--- src/rtl/flash_pkg.sv ---
// Shared definitions for the flash bitstream reader: address width, default
// read opcode and the controller state encoding.
package flash_pkg;

  localparam int ADDR_W = 24;
  localparam int SHIFT_W = 8 + ADDR_W;
  localparam logic [7:0] CMD_READ_DEFAULT = 8'h03;

  typedef enum logic [2:0] {
    S_IDLE,
    S_ARMED,
    S_CMD,
    S_ADDR,
    S_DATA,
    S_FLUSH,
    S_END,
    S_HOLD
  } state_t;

endpackage

--- src/rtl/spi_shift_reg.sv ---
// Serial shifter: parallel-load with MSB-first serial output, and serial-in
// capture whose low CAP_W bits are exposed as the received data.
module spi_shift_reg #(
  parameter int WIDTH = 32,
  parameter int CAP_W = 8
) (
  input  logic             clk,
  input  logic             reset,
  input  logic             load,
  input  logic             shift_en,
  input  logic             serial_in,
  input  logic [WIDTH-1:0] load_data,
  output logic             serial_out,
  output logic [CAP_W-1:0] capture
);

  logic [WIDTH-1:0] sreg;

  always_ff @(posedge clk) begin
    if (reset) begin
      sreg <= '0;
    end else if (load) begin
      sreg <= load_data;
    end else if (shift_en) begin
      sreg <= {sreg[WIDTH-2:0], serial_in};
    end
  end

  assign serial_out = sreg[WIDTH-1];
  assign capture    = sreg[CAP_W-1:0];

endmodule

--- src/rtl/flash_bitstream_reader.sv ---
// Streams a channel bitstream out of SPI flash (READ opcode + 24-bit address).
// Define BIT_SWAP_EN to emit each byte LSB first through a byte buffer.
module flash_bitstream_reader
  import flash_pkg::*;
#(
  parameter logic [ADDR_W-1:0] START_ADDR = 24'hCE0000,
  parameter logic [ADDR_W-1:0] NUM_BYTES  = 24'd4194304,
  parameter logic [7:0]        CMD_READ   = CMD_READ_DEFAULT
) (
  input  logic clk,
  input  logic reset,
  input  logic store_cmd,
  input  logic read_start,
  output logic spi_csn,
  output logic spi_sck_en,
  output logic spi_mosi,
  input  logic spi_miso,
  output logic bitstream,
  output logic end_bitstream,
  output logic busy
);

`ifdef BIT_SWAP_EN
  localparam int CAP_W = 8;
`else
  localparam int CAP_W = 1;
`endif

  state_t state, next_state;
  logic [ADDR_W-1:0] addr_reg;
  logic [ADDR_W-1:0] byte_cnt;
  logic [2:0] bit_cnt;
  logic bit_last, count_run, end_q;
  logic shift_msb;
  logic [CAP_W-1:0] capture;

  assign bit_last = (bit_cnt == 3'd7);

`ifdef BIT_SWAP_EN
  logic [7:0] swap_buf;
  logic [2:0] swap_cnt;
  logic swap_valid, byte_done_d, flush_done;

  // The last buffered byte is on its 7th bit, so END carries its 8th.
  assign flush_done = !byte_done_d && swap_valid && (swap_cnt == 3'd6);
`endif

  always_ff @(posedge clk) begin
    if (reset) begin
      state <= S_IDLE;
    end else begin
      state <= next_state;
    end
  end

  always_comb begin
    next_state = state;
    unique case (state)
      S_IDLE:  if (store_cmd) next_state = S_ARMED;
      S_ARMED: if (read_start) next_state = S_CMD;
      S_CMD: begin
        if (!read_start) next_state = S_IDLE;
        else if (bit_last) next_state = S_ADDR;
      end
      S_ADDR: begin
        if (!read_start) next_state = S_IDLE;
        else if (bit_last && byte_cnt == 24'd3) next_state = S_DATA;
      end
      S_DATA: begin
        if (!read_start) next_state = S_IDLE;
`ifdef BIT_SWAP_EN
        else if (bit_last && byte_cnt == NUM_BYTES - 24'd1) next_state = S_FLUSH;
`else
        else if (bit_last && byte_cnt == NUM_BYTES - 24'd1) next_state = S_END;
`endif
      end
      S_FLUSH: begin
        if (!read_start) next_state = S_IDLE;
`ifdef BIT_SWAP_EN
        else if (flush_done) next_state = S_END;
`else
        else next_state = S_END;
`endif
      end
      S_END:  next_state = S_HOLD;
      S_HOLD: if (!read_start) next_state = S_IDLE;
      default: next_state = S_IDLE;
    endcase
  end

  always_comb begin
    spi_csn    = 1'b1;
    spi_sck_en = 1'b0;
    spi_mosi   = 1'b0;
    busy       = (state != S_IDLE);
    case (state)
      S_CMD, S_ADDR: begin
        spi_csn    = 1'b0;
        spi_sck_en = 1'b1;
        spi_mosi   = shift_msb;
      end
      S_DATA: begin
        spi_csn    = 1'b0;
        spi_sck_en = 1'b1;
      end
      default: ;
    endcase
  end

  // One counter pair times CMD (byte 0), ADDR (bytes 1..3) and DATA.
  assign count_run = (state inside {S_CMD, S_ADDR, S_DATA}) &&
                     ((next_state == state) || (state == S_CMD && next_state == S_ADDR));

  always_ff @(posedge clk) begin
    if (reset || !count_run) begin
      bit_cnt  <= '0;
      byte_cnt <= '0;
    end else begin
      bit_cnt <= bit_cnt + 3'd1;
      if (bit_last) byte_cnt <= byte_cnt + 24'd1;
    end
  end

  always_ff @(posedge clk) begin
    if (reset) begin
      addr_reg <= '0;
      end_q    <= 1'b0;
    end else begin
      if ((state == S_IDLE || state == S_ARMED) && store_cmd) addr_reg <= START_ADDR;
      end_q <= (state == S_END);
    end
  end

  assign end_bitstream = end_q;

  spi_shift_reg #(
    .WIDTH (SHIFT_W),
    .CAP_W (CAP_W)
  ) u_shift (
    .clk        (clk),
    .reset      (reset),
    .load       (state == S_ARMED && read_start),
    .shift_en   (state inside {S_CMD, S_ADDR, S_DATA}),
    .serial_in  (spi_miso),
    .load_data  ({CMD_READ, addr_reg}),
    .serial_out (shift_msb),
    .capture    (capture)
  );

`ifdef BIT_SWAP_EN
  // A completed byte is copied out of the shifter one cycle later, then
  // drained LSB first while the shifter already collects the next byte.
  always_ff @(posedge clk) begin
    if (reset || next_state == S_IDLE) begin
      byte_done_d <= 1'b0;
      swap_valid  <= 1'b0;
      swap_cnt    <= '0;
      swap_buf    <= '0;
    end else begin
      byte_done_d <= (state == S_DATA) && bit_last;
      if (byte_done_d) begin
        swap_buf   <= capture;
        swap_cnt   <= '0;
        swap_valid <= 1'b1;
      end else if (swap_valid) begin
        swap_buf <= {1'b0, swap_buf[7:1]};
        swap_cnt <= swap_cnt + 3'd1;
        if (swap_cnt == 3'd7) swap_valid <= 1'b0;
      end
    end
  end

  assign bitstream = swap_valid ? swap_buf[0] : 1'b1;
`else
  logic data_d;

  always_ff @(posedge clk) begin
    if (reset) begin
      data_d <= 1'b0;
    end else begin
      data_d <= (state == S_DATA) && (next_state != S_IDLE);
    end
  end

  assign bitstream = data_d ? capture[0] : 1'b1;
`endif

endmodule
--- config.mk ---
export PLATFORM = ihp-sg13g2
export DESIGN_NAME = flash_bitstream_reader
export DESIGN_NICKNAME = d
export VERILOG_FILES = /design/src/rtl/flash_pkg.sv /design/src/rtl/spi_shift_reg.sv /design/src/rtl/flash_bitstream_reader.sv
export SDC_FILE = /design/constraint.sdc
export NUM_CORES = 1
export LEC_CHECK = 0
export ABC_AREA = 1
export BUFFER_PORTS_ARGS = -buffer_cell sg13g2_buf_2
export CAP_MARGIN = 10
export CORE_MARGIN = 20
export CORE_UTILIZATION = 35
export DETAILED_ROUTE_END_ITERATION = 16
export PLACE_DENSITY = 0.57
export SYNTH_ARGS = -nofsm -noshare
export SYNTH_HDL_FRONTEND = slang
export SYNTH_SLANG_ARGS = --single-unit
--- constraint.sdc ---
create_clock -name clk -period 1.47 [get_ports clk]
set_input_delay 0.294 -clock clk [delete_from_list [all_inputs] [get_ports clk]]
set_output_delay 0.294 -clock clk [all_outputs]
set_load 0.02 [all_outputs]
-- Word-level counts from Yosys, hierarchy flattened
Cells that the tools add are included.
- bits in registers: 65
- input bits: 5
- word-level logic and storage cells: 58
- add/sub/neg operators: 2
- equal/unequal tests: 12
- muxes and demuxes: 17
- reductions and logical operators: 19
- operators with widths (operator ; count):
    two-way mux 26 bit ; 2
    two-way mux 3 bit ; 10
    adder 24 x 1 -> 24 bit (second input constant) ; 1
    equality test 24 x 2 -> 1 bit (second input constant) ; 1
    equality test 24 x 22 -> 1 bit (second input constant) ; 1
    case mux 3 bit (8 select lines) ; 1
    equality test 3 bit (second input constant) ; 5
    equality test 3 x 2 -> 1 bit (second input constant) ; 3
    nonzero test 3 bit ; 3
    logical AND 1 bit ; 7
    two-way mux 1 bit ; 4
    OR reduction 2 bit ; 2
    adder 3 x 1 -> 3 bit (second input constant) ; 1
    equality test 3 x 1 -> 1 bit (second input constant) ; 1
    equality test 3 bit ; 1
    logical NOT 3 bit ; 1
    logical OR 1 bit ; 3
    OR reduction 3 bit ; 1
    nonzero test 2 bit ; 1
    logical NOT 1 bit ; 1

-- Longest topological paths before layout
Gate-level depths: netlist (run 1).
- depth after elaboration: 11
- mapped depth: 15
- gate-level depth less buffers: 14

-- By module
A second synthesis (run 1) with hierarchy kept.
- cells, all modules: 513
- area, all modules: 6981.8 µm²
- modules (own cells, without submodules) (module ; instances ; cells an instance ; area an instance (µm²)):
    flash_bitstream_reader ; 1 ; 268 ; 3612.5
    spi_shift_reg ; 1 ; 245 ; 3369.3

-- Worst setup path before layout (run 1)
No wires, ideal clock.
- path kind: flip-flop to flip-flop
- from: register bit_cnt[0]
- to: register byte_cnt[21]
- setup time: 0.118 ns
- data arrival time: 1.263 ns
- slack: 0.089 ns
- cell stages (with the launch flop): 10
- path buffers: 0
- clock period less this slack: 1.381 ns
- cells stage by stage: dfrbpq_1 nand3_1 inv_2 nand2b_2 nor3_2 nand3_1 nor3_2 a21oi_1 nor2_2 nor2b_2
- cells in the longest elaborated chain, start to end: 11
- elaborated cells between the ends (all ways): 17
- those cells by class: eq/ne: 3; mux: 7; reduce/logical: 7
- RTL lines (what ; RTL line ; source):
    start: declaration ; flash_bitstream_reader.sv:32 ; logic [2:0] bit_cnt;
    start signal: assignment ; flash_bitstream_reader.sv:119 ; bit_cnt <= bit_cnt + 3'd1;
    equality test 3 bit * ; flash_bitstream_reader.sv:37 ; assign bit_last = (bit_cnt == 3'd7);
    logical AND 1 bit, on equally long branches ; flash_bitstream_reader.sv:74, flash_bitstream_reader.sv:67 ;
    two-way mux 3 bit, on equally long branches ; flash_bitstream_reader.sv:74, flash_bitstream_reader.sv:67 ;
    two-way mux 3 bit, on equally long branches ; flash_bitstream_reader.sv:70, flash_bitstream_reader.sv:66 ;
    case mux 3 bit (8 select lines) ; flash_bitstream_reader.sv:58 ; unique case (state)
    equality test 3 x 2 -> 1 bit ; flash_bitstream_reader.sv:112 ; ((next_state == state) || (state == S_CMD && next_state == S_ADDR));
    logical AND 1 bit ; flash_bitstream_reader.sv:112 ;
    logical OR 1 bit ; flash_bitstream_reader.sv:112 ;
    logical AND 1 bit ; flash_bitstream_reader.sv:111 ; assign count_run = (state inside {S_CMD, S_ADDR, S_DATA}) &&
    logical NOT 1 bit ; flash_bitstream_reader.sv:115 ; if (reset || !count_run) begin
    logical OR 1 bit ; flash_bitstream_reader.sv:115 ;
    end signal: assignment ; flash_bitstream_reader.sv:120 ; if (bit_last) byte_cnt <= byte_cnt + 24'd1;
    end: declaration ; flash_bitstream_reader.sv:31 ; logic [ADDR_W-1:0] byte_cnt;
Every way passes the cells marked *; elsewhere a longest branch is shown, timed or not.
A chain may end at the register's enable or synchronous reset.

-- Worst setup path after layout (run 1)
- from: register state[1]
- to: output port spi_sck_en
- cells in the longest elaborated chain, start to end: 3
- elaborated cells between the ends (all ways): 5
- those cells by class: eq/ne: 3; mux: 1; reduce/logical: 1
- RTL lines (what ; RTL line ; source):
    start: declaration ; flash_bitstream_reader.sv:29 ; state_t state, next_state;
    start signal: assignment ; flash_bitstream_reader.sv:52 ; state <= next_state;
    equality test 3 x 2 -> 1 bit / equality test 3 bit (equally long branches) ; flash_bitstream_reader.sv:96 ; case (state)
    OR reduction 3 bit (no source line) * ; -- ;
    two-way mux 1 bit * ; flash_bitstream_reader.sv:96 ;
    end: declaration ; flash_bitstream_reader.sv:15 ; output logic spi_sck_en,
Marked as above.

==> metrics.csv, run 1 <==
metric,value,unit
synth_seq_area_share,55.6,%
synth.distinct_cells,26,
cts_hold_buf,0,
critPathBufInv,4,
area_growth,26.6,%
reg.largest.list,"u_shift.sreg: 32 flops, byte_cnt: 24 flops",
ant_nets,0,
antenna_cells,0,
critPathKind,reg -> out,
multiInputGateArea,2340,µm²
ys_ff_latch,65,
n_tap_cell,0,
fin_crit_sh,93.9,%
utilization,45.5,%
timing.reg2reg.setup_slack,120,ps
cp_max_fo,8,
die-area,28200,µm²
drv_fanout,1,
cts_root_buffer,buf_4,
vias_per_cell,4.92,
hp-start,spi_miso,
cap_viol_max_count,0,
clk_latency,330,ps
crit_family,buffers and inverters,
initial_utilization,35.9,%
vias,2475,
slowest_stage,dfrbpq_2,
largest_register_ffs,32,
yosysWarnings,1,
fin_nets,495,
fin_skew,7.65,ps
syn_area_per_cell,15.7,µm²
reg2reg_from,state[2]$_SDFF_PP0_,
antenna_found_initial,0,
fin_cells,503,
grt_use_total,4.32,%
grt_pass1_vias,2591,
regArea,3210,µm²
cpPeakStageDelay,220,ps
cts_buffers,17,
maxSlewViolCount,0,
die_x,168,µm
drive_gt1_share,19.9,%
finalHoldViolations,0,
end_kind,output pin,
fin_tns_setup,0,ps
r2r_end,byte_cnt[22]$_SDFFE_PP0P_,
total_power,3.98,mW
largest-register,u_shift.sreg,
ios,11,
drt-wirelength-per-cell,16.9,µm
placed_area,6480,µm²
synth_area,5720,µm²
cp-start-kind,register,
gp_congestion,0.458,
status,"finished, violations left",
n_fill_cell,993,
violations,max-fanout violations,
numPortBuffers,10,
row_count,33,
critPathMostFrequentCell,buf_2,
grt_max_degree,17,
finalWirelength,8500,µm
p_per_area,549,nW/µm²
cts_tree,built,
period_minus_slack,1380,ps
cts_htree_levels,4,
worstPathRequired,1180,ps
fmax,725,MHz
die_y,168,µm
whs_endpoint,u_shift.sreg[0]$_SDFFE_PP0P_,
p_leak,568,nW
drt_iter0_markers,66,
path_cells,"nor2_2, inv_1, a21oi_1, buf_2, buf_4, buf_2",
clk_path_buf_depth,2,
gr-total-overflow,0,
dpl.hpwl,6060,µm
relSlewSlack,89.7,%
core_region_area,15900,µm²
final_area,7240,µm²
dr.pass1.iters,4,
worstMarginPinSlew,259,ps
clock-sinks,65,
cp_data_arrival_time,1090,ps
finalSetupViolCount,0,
startpoint,state[1]$_SDFF_PP0_,
vdd_drop_max,0.0169,V
dpl.cell_count,460,
clk_pin_slew_worst_paths,30,ps
r2r_cells,12,
netlist_instances,364,
grt_pass1_wl,14100,µm
drc,0,
hold_path_depth,2,
worstHoldPathType,in -> reg,
[area by class of cell]
cell class | count | area share (%)
Tie cell | 65 | 6.51
Sequential cell | 65 | 44.3
Clock buffer | 17 | 5.41
Inverter | 45 | 3.46
Multi-Input combinational cell | 244 | 32.3
Timing Repair Buffer | 52 | 6.84
Clock inverter | 15 | 1.13
[synth_stat cells]
library cell / n / area share, %
nor3_2: 2 / 0.57
nor3_1: 15 / 2.4
nor2_1: 47 / 6.0
dfrbpq_1: 65 / 56
o21ai_1: 22 / 3.5
nor4_1: 2 / 0.38
nand2_1: 43 / 5.5
nor2_2: 3 / 0.57
nand2b_2: 1 / 0.25
nor2b_1: 31 / 4.9
nand4_1: 2 / 0.38
nand2_2: 1 / 0.19
xnor2_1: 11 / 2.8
buf_1: 7 / 0.89
tiehi: 1 / 0.13
inv_1: 44 / 4.2
a21oi_1: 24 / 3.8
a22oi_1: 4 / 0.76
nand3_1: 21 / 3.3
nor2b_2: 1 / 0.22
nand2b_1: 1 / 0.16
buf_4: 1 / 0.25
xor2_1: 5 / 1.3
a21o_1: 8 / 1.8
buf_2: 1 / 0.16
inv_2: 1 / 0.13
[worst max-delay path by stage]
stage,slack (ps),endpoint,cells after the start
global route,-20,byte_cnt[13]$_SDFFE_PP0P_,14
floorplan,90,byte_cnt[21]$_SDFFE_PP0P_,9
detailed placement,-20,byte_cnt[16]$_SDFFE_PP0P_,14
global placement,5,bit_cnt[0]$_SDFF_PP0_,11
finish,90,spi_sck_en,6
CTS,2,spi_sck_en,6
[cells in the final DEF (no fill, tap or decap), types with 15 or more instances in the layout]
cell type	netlist	final
tiehi	1	65
inv_1	44	57
dfrbpq_1	65	50
nor2_1	47	31
nand2_1	43	30
buf_1	7	29
nor2b_1	31	28
a21oi_1	24	24
o21ai_1	22	22
nand3_1	21	21
nor2_2	3	19
buf_8	0	19
dfrbpq_2	0	15
[kinds of logic (layout without fill, tap and decap cells)]
group	Yosys count	count (layout)	synth area share (%)
AOI/OAI and AO/OA	58	58	9.82
xor gates and xnor gates	16	16	4.06
buffers and inverters	54	129	5.61
and+or+nand+nor	170	170	24.8
other	1	65	0.127
DFF	65	65	55.6
[metal layers]
| layer | up-vias | wire, µm | GRT usage, % |
|---|---|---|---|
| Metal1 | 1421 | - | - |
| Metal2 | 1045 | 4850 | 11.0 |
| Metal3 | 9 | 3630 | 6.80 |
| Metal4 | 0 | 23 | 0 |
| Metal5 | - | 0 | 0 |
[stage by stage]
step | setup slack, ps | hold slack, ps
CTS | 1.69 | 137
detailed placement | -20.1 | 282
global route | -16.5 | 108
global placement | 4.56 | 277
finish | 89.9 | 148
floorplan | 88.9 | 266
[repair_timing]
action | in CTS | in global routing
resized for setup | 4 | 54
setup buffers | 1 | 10
pin swaps | 1 | 10
setup endpoints to repair | 23 | 29
gates cloned | 0 | 0
[power breakdown]
group          internal, mW  switching (mW)
sequential             2.44          0.0125
clock                 0.849           0.529
combinational        0.0502          0.0981
Note: power is estimated with default switching activity, not from simulation.
==> run 2: changes to the inputs <==
--- a/config.mk
+++ b/config.mk
@@ -12,6 +12,7 @@
 export CORE_UTILIZATION = 35
 export DETAILED_ROUTE_END_ITERATION = 16
 export PLACE_DENSITY = 0.57
+export REMOVE_ABC_BUFFERS = 1
 export SYNTH_ARGS = -nofsm -noshare
 export SYNTH_HDL_FRONTEND = slang
 export SYNTH_SLANG_ARGS = --single-unit
==> metrics.csv, run 2 (synthesis results as in run 1) <==
metric,value,unit
status,"finished, violations left",
violations,max-fanout violations,
area_growth,25.1,%
cp-start-kind,register,
finalSetupViolCount,0,
vias_per_cell,5.03,
cts_buffers,17,
cts_htree_levels,4,
drt_iter0_markers,80,
die_y,168,µm
fin_nets,489,
p_leak,576,nW
dr_wl_metal3,3660,µm
relSlewSlack,89.1,%
reg.largest.list,"u_shift.sreg: 32 flops, byte_cnt: 24 flops",
clock-sinks,65,
total_power,3.98,mW
antenna_found_initial,0,
grt_max_degree,17,
clk_latency,340,ps
drc,0,
layout_commonest_cell,tiehi,
preCtsSetupSlack,-33.0,ps
antenna_cells,0,
dpl.hpwl,6240,µm
rsz0062_at_grt,true,
drv_fanout,1,
n_tap_cell,0,
ios,11,
drt-wirelength-per-cell,17.3,µm
wl_metal4,94,µm
ant_nets,0,
worstHoldPathType,in -> reg,
worstMarginPinSlew,274,ps
path_cells,"nand3_1, buf_4, buf_2, nor3_1, nor2_1, nor2b_2, nor2_1, nor2_1, nand3_1, nand2_1, nand2_2, buf_8, nor2b_1",
critPathMostFrequentCell,nor2_1,
metal2_length,4860,µm
most-common-layout-cells,"tiehi (65), inv_1 (56), dfrbpq_1 (52)",
period_minus_slack,1400,ps
fin_crit_sh,94.9,%
die_x,168,µm
crit_family,simple AND/OR/NAND/NOR gates,
cpPeakStageDelay,190,ps
initial_utilization,35.9,%
row_count,33,
cts_root_buffer,buf_4,
n_fill_cell,978,
numPortBuffers,10,
dr.pass1.iters,4,
setup_slack,74.8,ps
slowest_stage,dfrbpq_2,
whs,133,ps
fin_tns_setup,0,ps
critPathKind,reg -> reg,
gr-total-overflow,0,
vias,2502,
grt_pass1_vias,2571,
critPathBufInv,3,
fin_skew,6.64,ps
cap_viol_max_count,0,
clk_pin_slew_worst_paths,30,ps
vdd_drop_max,0.00383,V
grt_pass1_wl,14300,µm
finalWirelength,8610,µm
worstPathRequired,1680,ps
fmax,717,MHz
end_kind,register,
p_per_area,556,nW/µm²
largest_register_ffs,32,
highest_layer,Metal4,
maxSlewViolCount,0,
clk_path_buf_depth,2,
cp_max_fo,8,
grt_use_total,4.43,%
core_region_area,15900,µm²
finalHoldViolations,0,
largest-register,u_shift.sreg,
gp_congestion,0.460,
drive_gt1_share,18.1,%
cts_tree,built,
die-area,28200,µm²
cp_data_arrival_time,1600,ps
==> run 2: cell count changes in the layout (fill, tap and decap cells not counted), moves of 3 or more <==
cell | before | now
buf_1 | 29 | 23
nand2_1 | 30 | 35
nand2_2 | 14 | 9
buf_4 | 7 | 3
nor2_1 | 31 | 35
nor2_2 | 19 | 15
buf_2 | 14 | 17
==> run 2: per-layer routing <==
metal | global-route usage (%) | up-vias
Metal3 | 6.95 | 30
Metal5 | 0 | -
Metal2 | 11.3 | 1065
Metal4 | 0 | 0
Metal1 | - | 1407
==> run 2: worst register-to-register path, stage delays in order (launching register included) <==
cell and delay (ps):
dfrbpq_2 190, nand3_1 50, buf_4 100, buf_2 90, nor3_1 50, nor2_1 90
nor2b_2 140, nor2_1 40, nor2_1 60, nand3_1 70, nand2_1 50, nand2_2 130
buf_8 140, nor2b_1 60
==> run 2: stage by stage <==
stage	cells	instance area, µm²	util [%]
6_report	497	7160	45.0
5_1_grt	497	7160	45.0
4_1_cts	491	6950	43.6
3_5_place_dp	459	6460	40.6
3_3_place_gp	459	6460	40.6
2_1_floorplan	419	6110	-
==> run 2: worst paths after layout <==
kind	startpoint	to	slack (ps)	depth (start not counted)
worst max-delay path	bit_cnt[1]$_SDFF_PP0_	byte_cnt[14]$_SDFFE_PP0P_	70	13
worst min-delay path	reset	u_shift.sreg[25]$_SDFFE_PP0P_	130	2
worst max register to register	bit_cnt[1]$_SDFF_PP0_	byte_cnt[14]$_SDFFE_PP0P_	70	13
worst min register to register	u_shift.sreg[26]$_SDFFE_PP0P_	u_shift.sreg[27]$_SDFFE_PP0P_	290	2
==> run 2: timing repair <==
action,CTS,global route
endpoints found under the setup margin,2,28
setup buffers,0,6
hold buffers,0,0
gates cloned,0,0
gates resized for setup,4,47
hold endpoints to repair,0,0
pin swaps,0,5
==> run 2: final cells by class <==
type | count | area [µm²] | share of cell area (%)
flip-flops and latches | 65 | 3210 | 44.8
clock inverters | 15 | 81.6 | 1.14
tie cells | 65 | 472 | 6.59
multi-input cells | 244 | 2310 | 32.3
clock buffers | 17 | 392 | 5.47
inverters | 45 | 252 | 3.52
repair buffers | 46 | 445 | 6.21
==> run 2: report_power, final <==
group          internal, mW  switching, mW
Sequential             2.44         0.0125
Combinational        0.0503         0.0991
Clock                 0.850          0.533
==> run 3: changes to the inputs <==
--- a/config.mk
+++ b/config.mk
@@ -11,7 +11,7 @@
 export CORE_MARGIN = 20
 export CORE_UTILIZATION = 35
 export DETAILED_ROUTE_END_ITERATION = 16
-export PLACE_DENSITY = 0.57
+export PLACE_DENSITY = 0.55
 export REMOVE_ABC_BUFFERS = 1
 export SYNTH_ARGS = -nofsm -noshare
 export SYNTH_HDL_FRONTEND = slang
==> constraint.sdc (replaced) <==
create_clock -name clk -period 1.66 [get_ports clk]
set_input_delay 0.332 -clock clk [delete_from_list [all_inputs] [get_ports clk]]
set_output_delay 0.332 -clock clk [all_outputs]
set_load 0.02 [all_outputs]
==> metrics.csv, run 3 (synthesis results as in run 1) <==
metric,value,unit
intPower,2.94,mW
antenna_cells,0,
ant_nets,0,
worstPathRequired,1330,ps
cts_htree_levels,4,
numPortBuffers,10,
drt-wirelength-per-cell,16.8,µm
fin_nets,478,
gp_congestion,0.459,
cts_tree,built,
layout_commonest_cell,tiehi,
cts_root_buffer,buf_4,
grt_max_degree,17,
most-common-layout-cells,"tiehi (65), dfrbpq_1 (64), inv_1 (59)",
maxSlewViolCount,0,
p_switching,0.554,mW
core_region_area,15900,µm²
drc,0,
total_power,3.50,mW
critPathKind,reg -> out,
fin_skew,6.74,ps
dpl.hpwl,6120,µm
die_x,168,µm
final_area,6890,µm²
relSlewSlack,90.3,%
largest-register,u_shift.sreg,
initial_utilization,35.9,%
grt_pass1_vias,2543,
ios,11,
metal2_length,4460,µm
die_y,168,µm
finalHoldViolations,0,
period_minus_slack,1510,ps
die-area,28200,µm²
slowest_stage,dfrbpq_1,
worstMarginPinSlew,244,ps
whs,144,ps
worstHoldPathType,in -> reg,
finalSetupViolCount,0,
violations,max-fanout violations,
finalWirelength,8180,µm
cap_viol_max_count,0,
clk_path_buf_depth,2,
cp_data_arrival_time,1180,ps
grt_use_total,4.33,%
drv_fanout,1,
drt_iter0_markers,50,
end_kind,output pin,
cts_buffers,17,
wl_metal4,66,µm
pwr-share-comb,3.4,%
switching_share,15.8,%
fin_crit_sh,90.8,%
p_per_area,508,nW/µm²
clk_pin_slew_worst_paths,30,ps
drive_gt1_share,9.05,%
cpPeakStageDelay,230,ps
p_leak,586,nW
gr-total-overflow,0,
dr.pass1.iters,4,
grt_pass1_wl,14000,µm
clk_latency,330,ps
path_cells,"nor2_2, inv_1, a21oi_1, inv_1, buf_2, buf_4, buf_2",
largest_register_ffs,32,
cp-start-kind,register,
clock-sinks,65,
area_growth,20.3,%
vdd_drop_max,0.00473,V
fmax,663,MHz
vias,2435,
placed_area,6380,µm²
status,"finished, violations left",
n_tap_cell,0,
power.share.clock,34.7,%
row_count,33,
reg.largest.list,"u_shift.sreg: 32 flops, byte_cnt: 24 flops",
antenna_found_initial,0,
dr_wl_metal3,3660,µm
seqPwrFrac,62.0,%
n_fill_cell,1008,
vias_per_cell,5.01,
cp_max_fo,8,
utilization,43.3,%
-- run 3: cell count changes in the layout (fill, tap and decap cells not counted), sizes merged --
cell	previous run	this run
buf	63	52
-- run 3: final timing paths --
kind	start	end	slack [ps]	cells past startpoint
setup / recovery	state[0]$_SDFF_PP0_	spi_csn	150	7
hold / removal	reset	u_shift.sreg[25]$_SDFFE_PP0P_	140	2
setup reg to reg	bit_cnt[0]$_SDFF_PP0_	byte_cnt[5]$_SDFFE_PP0P_	170	14
hold reg to reg	u_shift.sreg[26]$_SDFFE_PP0P_	u_shift.sreg[27]$_SDFFE_PP0P_	290	2
-- run 3: cell type report --
| type | instances | area (µm²) | share of cell area (%) |
|---|---|---|---|
| Sequential cell | 65 | 3190 | 46.2 |
| Multi-Input combinational cell | 244 | 2220 | 32.2 |
| Tie cell | 65 | 472 | 6.85 |
| Clock buffer | 17 | 392 | 5.69 |
| Timing Repair Buffer | 35 | 292 | 4.24 |
| Inverter | 45 | 247 | 3.58 |
| Clock inverter | 15 | 81.6 | 1.19 |
-- run 3: what timing repair did --
| item | 4_1_cts | 5_1_grt |
|---|---|---|
| endpoints found under the hold margin | 0 | 0 |
| endpoints found under the setup margin | 1 | 27 |
| hold buffers | 0 | 0 |
| cloned | 0 | 0 |
| pin swaps | 0 | 1 |
| resized for setup | 3 | 4 |
| setup buffers | 0 | 1 |
-- run 3: power by group through the flow --
stage	logic, mW	registers [mW]	clock network (mW)
floorplan	0.0761	2.19	0
CTS	0.117	2.17	1.25
detailed placement	0.115	2.19	0
global placement	0.115	2.19	0
finish	0.118	2.17	1.21
global route	0.138	2.17	1.31
-- run 3: per-layer routing --
metal / global-route usage [%] / part of all wire, % / vias up
Metal1: - / - / 1385
Metal2: 10.7 / 55 / 1032
Metal3: 7.03 / 45 / 18
Metal4: 0 / 0.81 / 0
Metal5: 0 / 0 / -
-- run 3: through the flow --
stage / setup WS, ps / instances / setup TNS (ps)
global placement: 99.2 / 453 / 0
detailed placement: 70.5 / 453 / 0
global route: -17.8 / 486 / -65.6
floorplan: -303 / 419 / -10880
finish: 152 / 486 / 0
CTS: 12.0 / 485 / 0
-- run 3: worst max-delay path: cells and delay by family (launching register included) --
kind	cells	cell delay, ps
AO/OA/AOI/OAI	1	100
buffers and inverters	5	410
flip-flops	1	230
AND/OR/NAND/NOR	1	100
